$ cat config.mk
export PLATFORM = ihp-sg13g2
export DESIGN_NAME = multi_debouncer
export DESIGN_NICKNAME = d
export VERILOG_FILES = /design/src/rtl/multi_debouncer_pkg.sv /design/src/rtl/multi_debouncer_chan.sv /design/src/rtl/multi_debouncer.sv
export SDC_FILE = /design/constraint.sdc
export NUM_CORES = 1
export LEC_CHECK = 0
export BUFFER_PORTS_ARGS = -buffer_cell sg13g2_buf_2
export CORE_ASPECT_RATIO = 0.8
export CORE_MARGIN = 17
export CORE_UTILIZATION = 60
export CTS_CLUSTER_SIZE = 6
export DETAILED_ROUTE_END_ITERATION = 16
export PLACE_DENSITY = 0.82
export SYNTH_ARGS = -nofsm -noshare
export SYNTH_HDL_FRONTEND = slang
export SYNTH_SLANG_ARGS = --single-unit
$ cat constraint.sdc
create_clock -name clk -period 4.5 [get_ports clk]
set_input_delay 0.9 -clock clk [delete_from_list [all_inputs] [get_ports clk]]
set_output_delay 0.9 -clock clk [all_outputs]
set_load 0.02 [all_outputs]
$ cat src/rtl/multi_debouncer_pkg.sv
// Shared constants and per-channel event bundle for the multi-channel debouncer.
package btn_pkg;

   localparam int unsigned DEF_DEBOUNCE_CYCLES = 65536;
   localparam int unsigned DEF_REPEAT_DELAY    = 1000000;
   localparam int unsigned DEF_REPEAT_PERIOD   = 250000;

   typedef struct packed {
      logic level;
      logic rise;
      logic fall;
      logic rpt;
   } btn_evt_t;

   // Repeat counter only needs to reach max(delay, period) - 1.
   function automatic int unsigned rpt_cnt_width(input int unsigned delay,
                                                 input int unsigned period);
      int unsigned m;
      m = (delay > period) ? delay : period;
      return (m < 2) ? 1 : $clog2(m);
   endfunction

endpackage

$ cat src/rtl/multi_debouncer_chan.sv
// One debounce channel: 2-flop synchroniser, symmetric filter counter, event pulses.
// Auto-repeat logic exists only when BTN_REPEAT_EN is defined.
module debounce_chan
   import btn_pkg::*;
#(
   parameter int unsigned DEBOUNCE_CYCLES = DEF_DEBOUNCE_CYCLES,
   parameter int unsigned REPEAT_DELAY    = DEF_REPEAT_DELAY,
   parameter int unsigned REPEAT_PERIOD   = DEF_REPEAT_PERIOD
) (
   input  logic     clk,
   input  logic     rst,
   input  logic     i_raw,
   output btn_evt_t o_evt
);

   localparam int unsigned          CNT_W    = $clog2(DEBOUNCE_CYCLES);
   localparam logic [CNT_W-1:0]     CNT_LAST = CNT_W'(DEBOUNCE_CYCLES - 1);

   if (DEBOUNCE_CYCLES < 2 || REPEAT_DELAY < 1 || REPEAT_PERIOD < 1) begin : g_bad_cfg
      $error("debounce_chan: DEBOUNCE_CYCLES must be >= 2, repeat timings >= 1");
   end

   logic             r_s1;
   logic             r_s2;
   logic             r_level;
   logic             r_rise;
   logic             r_fall;
   logic [CNT_W-1:0] r_cnt;
   logic             w_diff;
   logic             w_term;
   logic             w_rpt;

   assign w_diff = r_s2 ^ r_level;
   assign w_term = w_diff && (r_cnt == CNT_LAST);

   always_ff @(posedge clk or posedge rst) begin
      if (rst) begin
         r_s1    <= 1'b0;
         r_s2    <= 1'b0;
         r_level <= 1'b0;
         r_rise  <= 1'b0;
         r_fall  <= 1'b0;
         r_cnt   <= '0;
      end else begin
         r_s1   <= i_raw;
         r_s2   <= r_s1;
         r_rise <= 1'b0;
         r_fall <= 1'b0;
         if (!w_diff) begin
            r_cnt <= '0;
         end else if (w_term) begin
            r_level <= r_s2;
            r_cnt   <= '0;
            r_rise  <= r_s2;
            r_fall  <= ~r_s2;
         end else begin
            r_cnt <= r_cnt + 1'b1;
         end
      end
   end

`ifdef BTN_REPEAT_EN
   localparam int unsigned      RPT_W     = rpt_cnt_width(REPEAT_DELAY, REPEAT_PERIOD);
   localparam logic [RPT_W-1:0] RPT_FIRST = RPT_W'(REPEAT_DELAY - 1);
   localparam logic [RPT_W-1:0] RPT_NEXT  = RPT_W'(REPEAT_PERIOD - 1);

   logic [RPT_W-1:0] r_rcnt;
   logic             r_first;
   logic             r_rpt;
   logic             w_rpt_hit;

   assign w_rpt_hit = (r_rcnt == (r_first ? RPT_FIRST : RPT_NEXT));

   // Any acceptance (rise or fall) or a low level re-arms the initial delay.
   always_ff @(posedge clk or posedge rst) begin
      if (rst) begin
         r_rcnt  <= '0;
         r_first <= 1'b1;
         r_rpt   <= 1'b0;
      end else begin
         r_rpt <= 1'b0;
         if (w_term || !r_level) begin
            r_rcnt  <= '0;
            r_first <= 1'b1;
         end else if (w_rpt_hit) begin
            r_rpt   <= 1'b1;
            r_rcnt  <= '0;
            r_first <= 1'b0;
         end else begin
            r_rcnt <= r_rcnt + 1'b1;
         end
      end
   end

   assign w_rpt = r_rpt;
`else
   assign w_rpt = 1'b0;
`endif

   assign o_evt = '{level: r_level, rise: r_rise, fall: r_fall, rpt: w_rpt};

endmodule

$ cat src/rtl/multi_debouncer.sv
// N-channel push-button debouncer top: fans raw inputs out to debounce_chan instances.
// Optional auto-repeat is enabled with macro BTN_REPEAT_EN.
module multi_debouncer
   import btn_pkg::*;
#(
   parameter int unsigned NUM_CH          = 4,
   parameter int unsigned DEBOUNCE_CYCLES = DEF_DEBOUNCE_CYCLES,
   parameter int unsigned REPEAT_DELAY    = DEF_REPEAT_DELAY,
   parameter int unsigned REPEAT_PERIOD   = DEF_REPEAT_PERIOD
) (
   input  logic              clk,
   input  logic              rst,
   input  logic [NUM_CH-1:0] btn_raw,
   output logic [NUM_CH-1:0] btn_level,
   output logic [NUM_CH-1:0] btn_rise,
   output logic [NUM_CH-1:0] btn_fall,
   output logic [NUM_CH-1:0] btn_repeat
);

   for (genvar g = 0; g < NUM_CH; g++) begin : g_ch
      btn_evt_t w_evt;

      debounce_chan #(
         .DEBOUNCE_CYCLES (DEBOUNCE_CYCLES),
         .REPEAT_DELAY    (REPEAT_DELAY),
         .REPEAT_PERIOD   (REPEAT_PERIOD)
      ) u_chan (
         .clk   (clk),
         .rst   (rst),
         .i_raw (btn_raw[g]),
         .o_evt (w_evt)
      );

      assign btn_level[g]  = w_evt.level;
      assign btn_rise[g]   = w_evt.rise;
      assign btn_fall[g]   = w_evt.fall;
      assign btn_repeat[g] = w_evt.rpt;
   end

endmodule
# == Word-level counts from Yosys, hierarchy flattened ==
# Cells that the tools add are included.
# totals
reg_bits,84
latchBits,0
ram_bits,0
mem_bits_ro,0
inputBits,6
out_inout_bits,16
elab_cells,72
mem_count,0
# classes
addsub,4
n_mul,0
div_mod_pow,0
order_cmp,0
eq_ne,4
shifts,0
muxes,24
bitwise,8
reduce_logical,8
# op_table
cell,count
$mux W16,8
$add A16 B1 Y16 const B,4
$eq A16 B16 Y1 const B,4
$mux W1,16
$reduce_and A2 Y1,4
$logic_and A1 B1 Y1,4
$not A1 Y1,4
$xor A1 B1 Y1,4

# == Longest topological paths before layout ==
# Gate-level depths: netlist of run 1.
# logic_depth
depth_word,4
mapped_depth,5
mapped_depth_nobuf,4

# == Cells and area by module ==
# Synthesis of run 1 repeated with hierarchy kept, for this count alone.
# hier_totals
cells_unflattened,380
hier_area_um2,6981.8
# modules_own_cells
module,instances,cells_per_inst,area_each_um2,seq_area_each_um2
debounce_chan,4,95,1745.5,1028.8

# == Least setup slack after synthesis of run 1 ==
# OpenSTA, ideal clock, no wires.
# synth_timing
kind,flip-flop to output port
start,register g_ch[1].u_chan.r_level
end,output port btn_level[1]
t_arrival_ns,0.324
required_ns,3.600
setup_slack_ns,3.276
stages_incl_launch_ff,2
path_buffers,1
cell_sequence,dfrbpq_1 > buf_1
# synth_rtl
item,line,rtl
"start, declared",multi_debouncer_chan.sv:25,logic r_level;
"start signal, assigned",multi_debouncer_chan.sv:52,r_level <= r_s2;
"end, declared",multi_debouncer.sv:14,"output logic [NUM_CH-1:0] btn_level,"
# No word-level cell between the ends.

# == Worst setup path in the final report of run 1 ==
# layout_timing
start,register g_ch[3].u_chan.r_level
end,output port btn_level[3]
# layout_rtl
item,line
"start, declared",multi_debouncer_chan.sv:25
"start signal, assigned",multi_debouncer_chan.sv:52
# No word-level cell between the ends.

==> results of run 1 <==
==> placed cells by master, fill, tap and decap left out, types with 2 or more instances in the layout <==
master and count:
xnor2_1 36, or3_1 6, and2_1 3, buf_8 16
nor2_1 64, inv_1 29, mux2_1 6, nand4_1 13
nand2_1 20, tielo 4, nor3_1 15, buf_2 17
a21oi_1 5, nor4_1 11, o21ai_1 5, xor2_1 20
nor2b_1 4, or4_1 2, buf_1 24, dfrbpq_1 84
and4_1 5, nand3_1 18
==> worst reg2reg max path: stages (launching register included) <==
cell and delay, ps:
dfrbpq_1 240, and4_1 270, nand3_1 180, nor4_2 230, mux2_1 220
==> state kept, by name (all words and copies together) (netlist names) <==
name,cells
g_ch.u_chan.r_cnt,64
g_ch.u_chan.r_fall,4
g_ch.u_chan.r_level,4
g_ch.u_chan.r_rise,4
g_ch.u_chan.r_s1,4
g_ch.u_chan.r_s2,4
==> final cells by class <==
type,count,area [um^2],area share [%]
multi-input cells,237,2490,33.1
repair buffers,41,328,4.37
clock inverters,12,65.3,0.870
flip-flops and latches,84,4120,54.8
tie cells,4,29.0,0.387
inverters,17,92.5,1.23
clock buffers,17,392,5.22
==> power by group <==
part / internal, W / switching, W
Clock: 0.000276 / 0.000192
Sequential: 0.00102 / 0.00000856
Combinational: 0.00000910 / 0.0000197
Total: 0.00130 / 0.000220
==> routing by layer <==
| layer | up-vias | wire, um | global-route usage [%] |
|---|---|---|---|
| Metal1 | 1343 | - | - |
| Metal2 | 1084 | 4840 | 15.7 |
| Metal3 | 16 | 3950 | 10.6 |
| Metal4 | 0 | 101 | 0 |
| Metal5 | - | 0 | 0 |
==> kinds of logic (layout without fill, tap and decap cells) <==
| logic type | after synthesis | after routing | share of synthesized area (%) |
|---|---|---|---|
| xor+xnor | 56 | 56 | 11.8 |
| mux | 6 | 6 | 1.57 |
| buf+inv | 43 | 87 | 4.41 |
| compound gates | 10 | 10 | 1.31 |
| simple gates | 165 | 165 | 21.3 |
| other cells | 1 | 4 | 0.105 |
| flops | 84 | 84 | 59.5 |
==> worst min-delay path by stage <==
stage / startpoint / to / slack, ps / depth (start not counted)
after global routing: g_ch[3].u_chan.r_s1$_DFF_PP0_ / g_ch[3].u_chan.r_s2$_DFF_PP0_ / 200 / 0
final: g_ch[0].u_chan.r_s1$_DFF_PP0_ / g_ch[0].u_chan.r_s2$_DFF_PP0_ / 200 / 0
after CTS: g_ch[3].u_chan.r_s1$_DFF_PP0_ / g_ch[3].u_chan.r_s2$_DFF_PP0_ / 200 / 0
after detailed placement: g_ch[3].u_chan.r_s1$_DFF_PP0_ / g_ch[3].u_chan.r_s2$_DFF_PP0_ / 190 / 0
after floorplan: g_ch[0].u_chan.r_s1$_DFF_PP0_ / g_ch[0].u_chan.r_s2$_DFF_PP0_ / 180 / 0
after global placement: g_ch[1].u_chan.r_s1$_DFF_PP0_ / g_ch[1].u_chan.r_s2$_DFF_PP0_ / 180 / 0
==> Yosys cell counts <==
| master | instances | area [um^2] |
|---|---|---|
| nor2b_1 | 4 | 36.3 |
| nand3b_1 | 1 | 12.7 |
| inv_1 | 17 | 92.5 |
| tielo | 1 | 7.26 |
| nand3_1 | 18 | 163 |
| nor4_2 | 1 | 21.8 |
| nor4_1 | 11 | 120 |
| mux2_1 | 6 | 109 |
| and3_1 | 1 | 12.7 |
| xor2_1 | 20 | 290 |
| dfrbpq_1 | 84 | 4120 |
| nor3_1 | 15 | 136 |
| buf_8 | 1 | 23.6 |
| nand2_1 | 20 | 145 |
| or3_1 | 6 | 76.2 |
| or4_1 | 2 | 29.0 |
| a21oi_1 | 5 | 45.4 |
| buf_4 | 1 | 14.5 |
| xnor2_1 | 36 | 523 |
| nor2_1 | 64 | 464 |
| buf_1 | 24 | 174 |
| and4_1 | 5 | 72.6 |
| nand4_1 | 13 | 142 |
| nor3_2 | 1 | 16.3 |
| o21ai_1 | 5 | 45.4 |
| and2_1 | 3 | 27.2 |
==> through the flow <==
| stage | cells | hold WS, ps |
|---|---|---|
| after floorplan | 368 | 184 |
| after global placement | 383 | 184 |
| after detailed placement | 383 | 190 |
| after CTS | 412 | 199 |
| after global routing | 412 | 202 |
| final | 412 | 198 |
==> reports/results.ini, run 1 <==
[outcome]
status = finished, violations left
failed_checks = max-fanout violations

[critical_path]
r2r_cells = 4
crit_path_end = btn_level[3]
rrSetupSlack_ps = 3240
cp_top_family = flip-flops
path_depth = 1
crit_slowest_cell = dfrbpq_1
crit_arrival_ps = 690
cp_num_buf_inv = 1
cp-start-kind = flop
worst_r2r_endpoint = g_ch[0].u_chan.r_level$_DFFE_PP0P_
timing.rr.start = g_ch[0].u_chan.r_cnt[0]$_DFF_PP0_
cp-end-kind = output port
crit_path_start = g_ch[3].u_chan.r_level$_DFFE_PP0P_
cp_max_fo = 5
crit_type = flop to output port
worstPathCellList = buf_2
critPathMaxStageDelay_ps = 230
required_ps = 3600

[logic_synthesis]
netlist_instances = 365
ys_ff_latch = 84
synth_area_per_cell_um2 = 18.9
syn-cell-area_um2 = 6910
post_synth_num_cell_types = 26
yosysSeqAreaShare_pct = 59.5
yosys_warnings = 1

[detailed_routing]
ant_nets = 0
vias = 2443
drt_wl_total_um = 8900
vias_per_cell = 5.93
wl_per_cell_um = 21.6
drcViolationCount = 0
drt_iter0_drc = 82
first_pass_iters = 4

[power_and_ir_drop]
p_per_area_nw_per_um2 = 203
vdd_drop_max_v = 0.00262
finalPower_w = 0.00152
p_leak_nw = 244

[timing]
final-hold-violation-count = 0
max_clock_freq_ghz = 0.629
tightest_slew_ps = 411
fin_crit_ps = 1590
skew_ps = 8.15
fanout_violations = 1
fin_tns_setup_ps = 0
fin_crit_sh_pct = 35.3
slew_violations = 0
rsz0062_at_grt = false
setup_violations = 0
worst_slack_ps = 2910
maxSlewHeadroom_pct = 83.6

[floorplanning]
ios = 22
start_util_pct = 63.8
core-area_um2 = 10800
rows = 24
nWellTaps = 0
die-area_um2 = 20000
die_w_um = 154
die_h_um = 130

[cts]
clock_sinks = 84
htree_levels = 4
cts.path.max_buffers = 2
cts_hold_buf = 0
root_buffer = buf_4
clkTransAtPathRegs_ps = 30
cts_setup_buffers = 0
cts_tree = built
clkLatencyLatePin_ps = 340
cts-resized-gates = 0
cts_inserted_buffers = 17

[final_layout]
fillerInstances = 510
utilization_pct = 69.3
stdcell_area_um2 = 7510
drive_gt1_share_pct = 8.74
nets = 408
antenna_cells = 0
area.growth.synth_to_final_pct = 8.61

[global_routing]
gr-total-overflow = 0
grt_max_degree = 17
antenna_found_initial = 0
grt_pass1_wl_um = 15000
grt_use_total_pct = 6.44
grt_pass1_vias = 2504

[placement]
dpl_cell_area_um2 = 7050
dp_slack_ps = 2580
hpwl_um = 6500
gp_congestion = 0.469
numPortBuffers = 17

[worst_hold_path]
hold_path.class = flop to flop

[flow_run]
max_cap_viol_count = 0

No activity file was read; power rests on OpenSTA's default activity.
==> inputs of run 2 (changes only) <==
--- a/config.mk
+++ b/config.mk
@@ -8,10 +8,10 @@
 export BUFFER_PORTS_ARGS = -buffer_cell sg13g2_buf_2
 export CORE_ASPECT_RATIO = 0.8
 export CORE_MARGIN = 17
-export CORE_UTILIZATION = 60
+export CORE_UTILIZATION = 54
 export CTS_CLUSTER_SIZE = 6
 export DETAILED_ROUTE_END_ITERATION = 16
-export PLACE_DENSITY = 0.82
+export PLACE_DENSITY = 0.78
 export SYNTH_ARGS = -nofsm -noshare
 export SYNTH_HDL_FRONTEND = slang
 export SYNTH_SLANG_ARGS = --single-unit
==> constraint.sdc (replaced) <==
create_clock -name clk -period 1.35 [get_ports clk]
set_input_delay 0.27 -clock clk [delete_from_list [all_inputs] [get_ports clk]]
set_output_delay 0.27 -clock clk [all_outputs]
set_load 0.02 [all_outputs]
==> run 2 against run 1 <==
Against the previous run:
- final area increased by 2.0%
- die area increased by 8.4%
- highest routed layer unchanged
- the flow still finishes with violations (max-fanout violations)
- utilization decreased by 7.3 points
- worst hold slack got worse by 3.0 ps
- cell count increased by 2.9%
- clock power increased to 3.3 times the previous value
- setup slack got worse by 2700 ps
- wire length decreased by 1.3%
- clock skew decreased by 4.6 ps
- global-route usage decreased by 0.38 points
- flip-flop and latch count unchanged
- register-to-register slack got worse by 3100 ps
==> reports/results.ini, run 2 (synthesis gave the netlist of run 1 again) <==
[power_and_ir_drop]
vdd_drop_max_v = 0.0104  ; +290%
finalPower_w = 0.00509  ; +230%
p_per_area_nw_per_um2 = 664  ; +230%
p_leak_nw = 331  ; +36%

[detailed_routing]
vias = 2452  ; +0.37%
drt_iter0_drc = 126  ; +54%
vias_per_cell = 5.78  ; -2.5%
wl_per_cell_um = 20.7  ; -4.1%
ant_nets = 0  ; unchanged
first_pass_iters = 4  ; unchanged
topRoutingLayerUsed = Metal4
wl_metal2_um = 5080  ; +4.9%
metal4_length_um = 59  ; -42%
wl_metal3_um = 3640  ; -7.8%
drt_wl_total_um = 8780  ; -1.3%
drcViolationCount = 0  ; unchanged

[timing]
setup_violations = 0  ; unchanged
final-hold-violation-count = 0  ; unchanged
skew_ps = 3.59  ; -4.56 ps
max_clock_freq_ghz = 0.854
slew_violations = 0  ; unchanged
fin_crit_sh_pct = 86.8
tightest_slew_ps = 294  ; -117 ps
fanout_violations = 1  ; unchanged
rsz0062_at_grt = false
fin_crit_ps = 1170
maxSlewHeadroom_pct = 88.3  ; +4.7 points
fin_tns_setup_ps = 0  ; unchanged

[critical_path]
crit_type = flop to flop
crit_path_end = g_ch[1].u_chan.r_level$_DFFE_PP0P_
rrSetupSlack_ps = 180  ; -3060 ps
worst_r2r_endpoint = g_ch[1].u_chan.r_level$_DFFE_PP0P_
critPathMaxStageDelay_ps = 280  ; +50 ps
timing.rr.start = g_ch[1].u_chan.r_cnt[0]$_DFF_PP0_
crit_path_start = g_ch[1].u_chan.r_cnt[0]$_DFF_PP0_
worstPathCellList = and4_1 -> nand3_1 -> or4_1 -> mux2_1
cp-start-kind = flop
r2r_cells = 4  ; unchanged
cp-end-kind = flop
cp_max_fo = 6  ; +1
required_ps = 1560  ; -2040 ps
crit_slowest_cell = or4_1
crit_arrival_ps = 1380  ; +690 ps

[floorplanning]
nWellTaps = 0  ; unchanged
die_w_um = 161  ; +4.2%
rows = 26  ; +8.3%
die_h_um = 135  ; +4.0%
core-area_um2 = 12400  ; +14%
ios = 22  ; unchanged
start_util_pct = 55.9  ; -7.8 points
die-area_um2 = 21700  ; +8.4%

[global_routing]
grt_pass1_wl_um = 15200  ; +1.1%
antenna_found_initial = 0  ; unchanged
grt_pass1_vias = 2591  ; +3.5%
gr-total-overflow = 0  ; unchanged
grt_max_degree = 17  ; unchanged
grt_use_total_pct = 6.06  ; -0.38 points

[placement]
gp_congestion = 0.449  ; -4.2%
numPortBuffers = 17  ; unchanged
hpwl_um = 6350  ; -2.3%

[cts]
root_buffer = buf_4
clkLatencyLatePin_ps = 330  ; about the same
cts_tree = built
cts.path.max_buffers = 2  ; unchanged
clkTransAtPathRegs_ps = 30  ; about the same
clock_sinks = 84  ; unchanged
cts_setup_buffers = 0  ; unchanged
cts_inserted_buffers = 17  ; unchanged
htree_levels = 4  ; unchanged

[final_layout]
multi_input_area_um2 = 2490  ; unchanged
largest_register_ffs = 64  ; unchanged
area.growth.synth_to_final_pct = 10.7
antenna_cells = 0  ; unchanged
fillerInstances = 613  ; +20%
layout.area.seq_um2 = 4120  ; unchanged
final_cell_mix = dfrbpq_1, nor2_1, xnor2_1
nets = 420  ; +2.9%
drive_gt1_share_pct = 9.67  ; +0.93 points
final_common_cell = dfrbpq_1
largest_register = g_ch.u_chan.r_cnt

[outcome]
failed_checks = max-fanout violations
status = finished, violations left

[worst_hold_path]
hold_path.class = primary input to asynchronous set/reset pin

[flow_run]
max_cap_viol_count = 0  ; unchanged

==> run 2: cell types whose count changed in the layout (fill, tap and decap cells not counted) <==
cell           change
buf_2              +3
buf_1              +4
inv_2              +1
buf_8              +1
inv_1              -1
dlygate4sd3_1      +4
==> run 2: worst max-delay path, delay by kind of cell, from the launching register on <==
| family | cells | cell delay, ps |
|---|---|---|
| flops | 1 | 240 |
| mux | 1 | 140 |
| simple gates | 3 | 670 |
==> run 2: how the worst min path moves through the flow <==
stage                                        from                           endpoint  slack [ps]
finish                                        rst  g_ch[0].u_chan.r_cnt[7]$_DFF_PP0_         200
global route                                  rst  g_ch[0].u_chan.r_cnt[7]$_DFF_PP0_         180
CTS                                    btn_raw[1]      g_ch[1].u_chan.r_s1$_DFF_PP0_           9
detailed placement  g_ch[1].u_chan.r_s1$_DFF_PP0_      g_ch[1].u_chan.r_s2$_DFF_PP0_         180
global placement    g_ch[1].u_chan.r_s1$_DFF_PP0_      g_ch[1].u_chan.r_s2$_DFF_PP0_         190
floorplan           g_ch[0].u_chan.r_s1$_DFF_PP0_      g_ch[0].u_chan.r_s2$_DFF_PP0_         180
==> run 2: cell type report <==
class,instances,share of cell area (%)
clock buffers,17,5.12
clock inverters,12,0.853
inverters,17,1.23
multi-input cells,237,32.5
flip-flops and latches,84,53.7
tie cells,4,0.379
repair buffers,53,6.18
==> run 2: report_power, final <==
group	total [W]	internal, W	switching (W)
registers	0.00343	0.00340	0.0000275
clock network	0.00155	0.000919	0.000631
logic	0.000109	0.0000416	0.0000671
total	0.00509	0.00436	0.000725
==> run 2: stage by stage <==
step	hold slack, ps	utilization [%]	instance area [um^2]	setup WS [ps]	instances
floorplan	184	-	6940	140	368
detailed placement	184	57.7	7130	215	391
global placement	185	57.7	7130	269	391
global route	178	61.9	7660	103	424
CTS	8.61	61.4	7590	185	420
finish	195	61.9	7660	179	424
==> run 2: what timing repair did <==
item,CTS,global route
endpoints found under the hold margin,0,4
gates resized for setup,0,0
hold buffers,0,4
==> run 2: routing by layer <==
metal	vias to the layer above	track usage [%]
Metal1	1376	-
Metal2	1062	16.4
Metal3	14	8.87
Metal4	0	0
Metal5	-	0
==> inputs of run 3 (changes only) <==
--- a/config.mk
+++ b/config.mk
@@ -8,10 +8,10 @@
 export BUFFER_PORTS_ARGS = -buffer_cell sg13g2_buf_2
 export CORE_ASPECT_RATIO = 0.8
 export CORE_MARGIN = 17
-export CORE_UTILIZATION = 54
+export CORE_UTILIZATION = 45
 export CTS_CLUSTER_SIZE = 6
 export DETAILED_ROUTE_END_ITERATION = 16
-export PLACE_DENSITY = 0.78
+export PLACE_DENSITY = 0.67
 export SYNTH_ARGS = -nofsm -noshare
 export SYNTH_HDL_FRONTEND = slang
 export SYNTH_SLANG_ARGS = --single-unit
==> run 3 against run 2 <==
Against the previous run:
- the run still ends with max-fanout violations unresolved
- worst hold slack got worse by 170 ps
- die area grew 15%
- critical endpoint is now g_ch[1].u_chan.r_cnt[14]$_DFF_PP0_
- flip-flop and latch count unchanged
- sequential power barely moved
- combinational power about the same
- highest routed layer unchanged
- maximum frequency is 1.5% higher
- via count fell by 0.53%
- largest power group unchanged
- clock power about the same
==> reports/results.ini, run 3 (synthesis gave the netlist of run 1 again) <==
[final_layout]
final_common_cell = dfrbpq_1
largest_register = g_ch.u_chan.r_cnt
area.growth.synth_to_final_pct = 10.4
drive_gt1_share_pct = 10.4  ; +0.73 points
nets = 419  ; -0.24%
stdcell_count = 423  ; -0.24%
antenna_cells = 0  ; unchanged
largest_register_ffs = 64  ; unchanged
final_cell_mix = dfrbpq_1, nor2_1, xnor2_1
stdcell_area_um2 = 7640  ; -0.26%

[power_and_ir_drop]
sw_frac_of_total_pct = 14.6  ; +0.31 points
finalPower_w = 0.00510  ; +0.30%
power.internal_w = 0.00436  ; about the same
p_leak_nw = 477  ; +44%
p_per_area_nw_per_um2 = 668  ; +0.56%
netSwitchingPower_w = 0.000743  ; +2.5%
vdd_drop_max_v = 0.00642  ; -38%
seq_power_share_pct = 67.2  ; -0.2 points
pwr-share-comb_pct = 2.1  ; about the same
p_clk_share_pct = 30.7  ; +0.2 points

[cts]
cts-resized-gates = 0  ; unchanged
cts_hold_buf = 0  ; unchanged
clkTransAtPathRegs_ps = 40  ; about the same
clkLatencyLatePin_ps = 330  ; about the same
cts_tree = built
cts_setup_buffers = 0  ; unchanged
root_buffer = buf_4
htree_levels = 4  ; unchanged
cts.path.max_buffers = 2  ; unchanged
clock_sinks = 84  ; unchanged
cts_inserted_buffers = 17  ; unchanged

[critical_path]
crit_arrival_ps = 1350  ; -30 ps
required_ps = 1550  ; about the same
worst_r2r_endpoint = g_ch[1].u_chan.r_cnt[14]$_DFF_PP0_
rrSetupSlack_ps = 200  ; +20 ps
cp-start-kind = flop
crit_path_start = g_ch[1].u_chan.r_cnt[4]$_DFF_PP0_
timing.rr.start = g_ch[1].u_chan.r_cnt[4]$_DFF_PP0_
r2r_cells = 5  ; +1
crit_type = flop to flop
cp-end-kind = flop
cp_max_fo = 6  ; unchanged

[timing]
tightest_slew_ps = 314  ; +19.9 ps
fin_crit_sh_pct = 85.4  ; -1.3 points
hold-worst-slack_ps = 28.5  ; -167 ps
max_clock_freq_ghz = 0.867  ; +1.5%
final-hold-violation-count = 0  ; unchanged
setup_violations = 0  ; unchanged
fin_crit_ps = 1150  ; -17.7 ps
maxSlewHeadroom_pct = 87.5  ; -0.79 points
fanout_violations = 1  ; unchanged
skew_ps = 4.03  ; +0.431 ps
fin_tns_setup_ps = 0  ; unchanged
rsz0062_at_grt = false
slew_violations = 0  ; unchanged

[floorplanning]
die_w_um = 173  ; +7.5%
die_h_um = 145  ; +7.1%
die-area_um2 = 25000  ; +15%
core-area_um2 = 14600  ; +18%
nWellTaps = 0  ; unchanged
rows = 28  ; +7.7%
ios = 22  ; unchanged
start_util_pct = 47.3  ; -8.7 points

[worst_hold_path]
hold_depth = 1
worstHoldStart = btn_raw[1]
hold_path.class = primary input to flop
hold_end = g_ch[1].u_chan.r_s1$_DFF_PP0_

[outcome]
status = finished, violations left
failed_checks = max-fanout violations

[detailed_routing]
vias = 2439  ; -0.53%
drcViolationCount = 0  ; unchanged
first_pass_iters = 4  ; unchanged
wl_per_cell_um = 20.6  ; -0.56%
ant_nets = 0  ; unchanged
drt_wl_total_um = 8710  ; -0.80%
vias_per_cell = 5.77  ; -0.30%
drt_iter0_drc = 165  ; +31%

[flow_run]
max_cap_viol_count = 0  ; unchanged

[global_routing]
grt_max_degree = 17  ; unchanged
grt_pass1_vias = 2655  ; +2.5%
gr-total-overflow = 0  ; unchanged
antenna_found_initial = 0  ; unchanged
grt_pass1_wl_um = 15200  ; about the same
grt_use_total_pct = 5.14  ; -0.92 points

[placement]
dpl_cell_area_um2 = 7150  ; +0.18%
hpwl_um = 6220  ; -2.1%
gp_congestion = 0.465  ; +3.4%
dp_cells = 392  ; +0.26%
numPortBuffers = 17  ; unchanged

-- run 3: through the flow --
| stage | utilization (%) | setup slack [ps] |
|---|---|---|
| 5_1_grt | 52.2 | 76.0 |
| 3_5_place_dp | 48.8 | 222 |
| 3_3_place_gp | 48.8 | 246 |
| 6_report | 52.2 | 197 |
| 4_1_cts | 52.0 | 194 |
| 2_1_floorplan | - | 140 |
-- run 3: layer usage --
layer | routed length, um | track usage [%] | vias to the layer above | part of all wire, %
Metal5 | 0 | 0 | - | 0
Metal4 | 37 | 0 | 0 | 0.42
Metal3 | 3880 | 8.55 | 9 | 45
Metal2 | 4790 | 12.3 | 1053 | 55
Metal1 | - | - | 1377 | -
-- run 3: worst max path at each step --
stage	end	depth (start not counted)
4_1_cts	g_ch[1].u_chan.r_cnt[14]$_DFF_PP0_	5
2_1_floorplan	g_ch[0].u_chan.r_cnt[0]$_DFF_PP0_	1
6_report	g_ch[1].u_chan.r_cnt[14]$_DFF_PP0_	5
3_3_place_gp	g_ch[0].u_chan.r_level$_DFFE_PP0P_	4
5_1_grt	g_ch[1].u_chan.r_cnt[14]$_DFF_PP0_	5
3_5_place_dp	g_ch[1].u_chan.r_cnt[14]$_DFF_PP0_	5
-- run 3: critical path, cell delays in order, from the launching register on --
cell      delay, ps
dfrbpq_1        210
nand3_1         200
or3_1           230
buf_1           140
or3_1           150
a21oi_1          80
-- run 3: area by class of cell --
type | count | area (um^2)
tie | 4 | 29.0
fill | 789 | 6990
clock inverter | 12 | 65.3
multi-input combinational | 237 | 2490
inverter | 17 | 94.3
clock buffer | 17 | 392
sequential | 84 | 4120
timing repair buffer | 52 | 454
-- run 3: power groups by stage --
stage	registers (W)	clock network [W]	logic [W]
finish	0.00343	0.00157	0.000107
global route	0.00343	0.00169	0.000123
CTS	0.00343	0.00159	0.000106
detailed placement	0.00346	0	0.000104
global placement	0.00346	0	0.000104
floorplan	0.00346	0	0.0000677
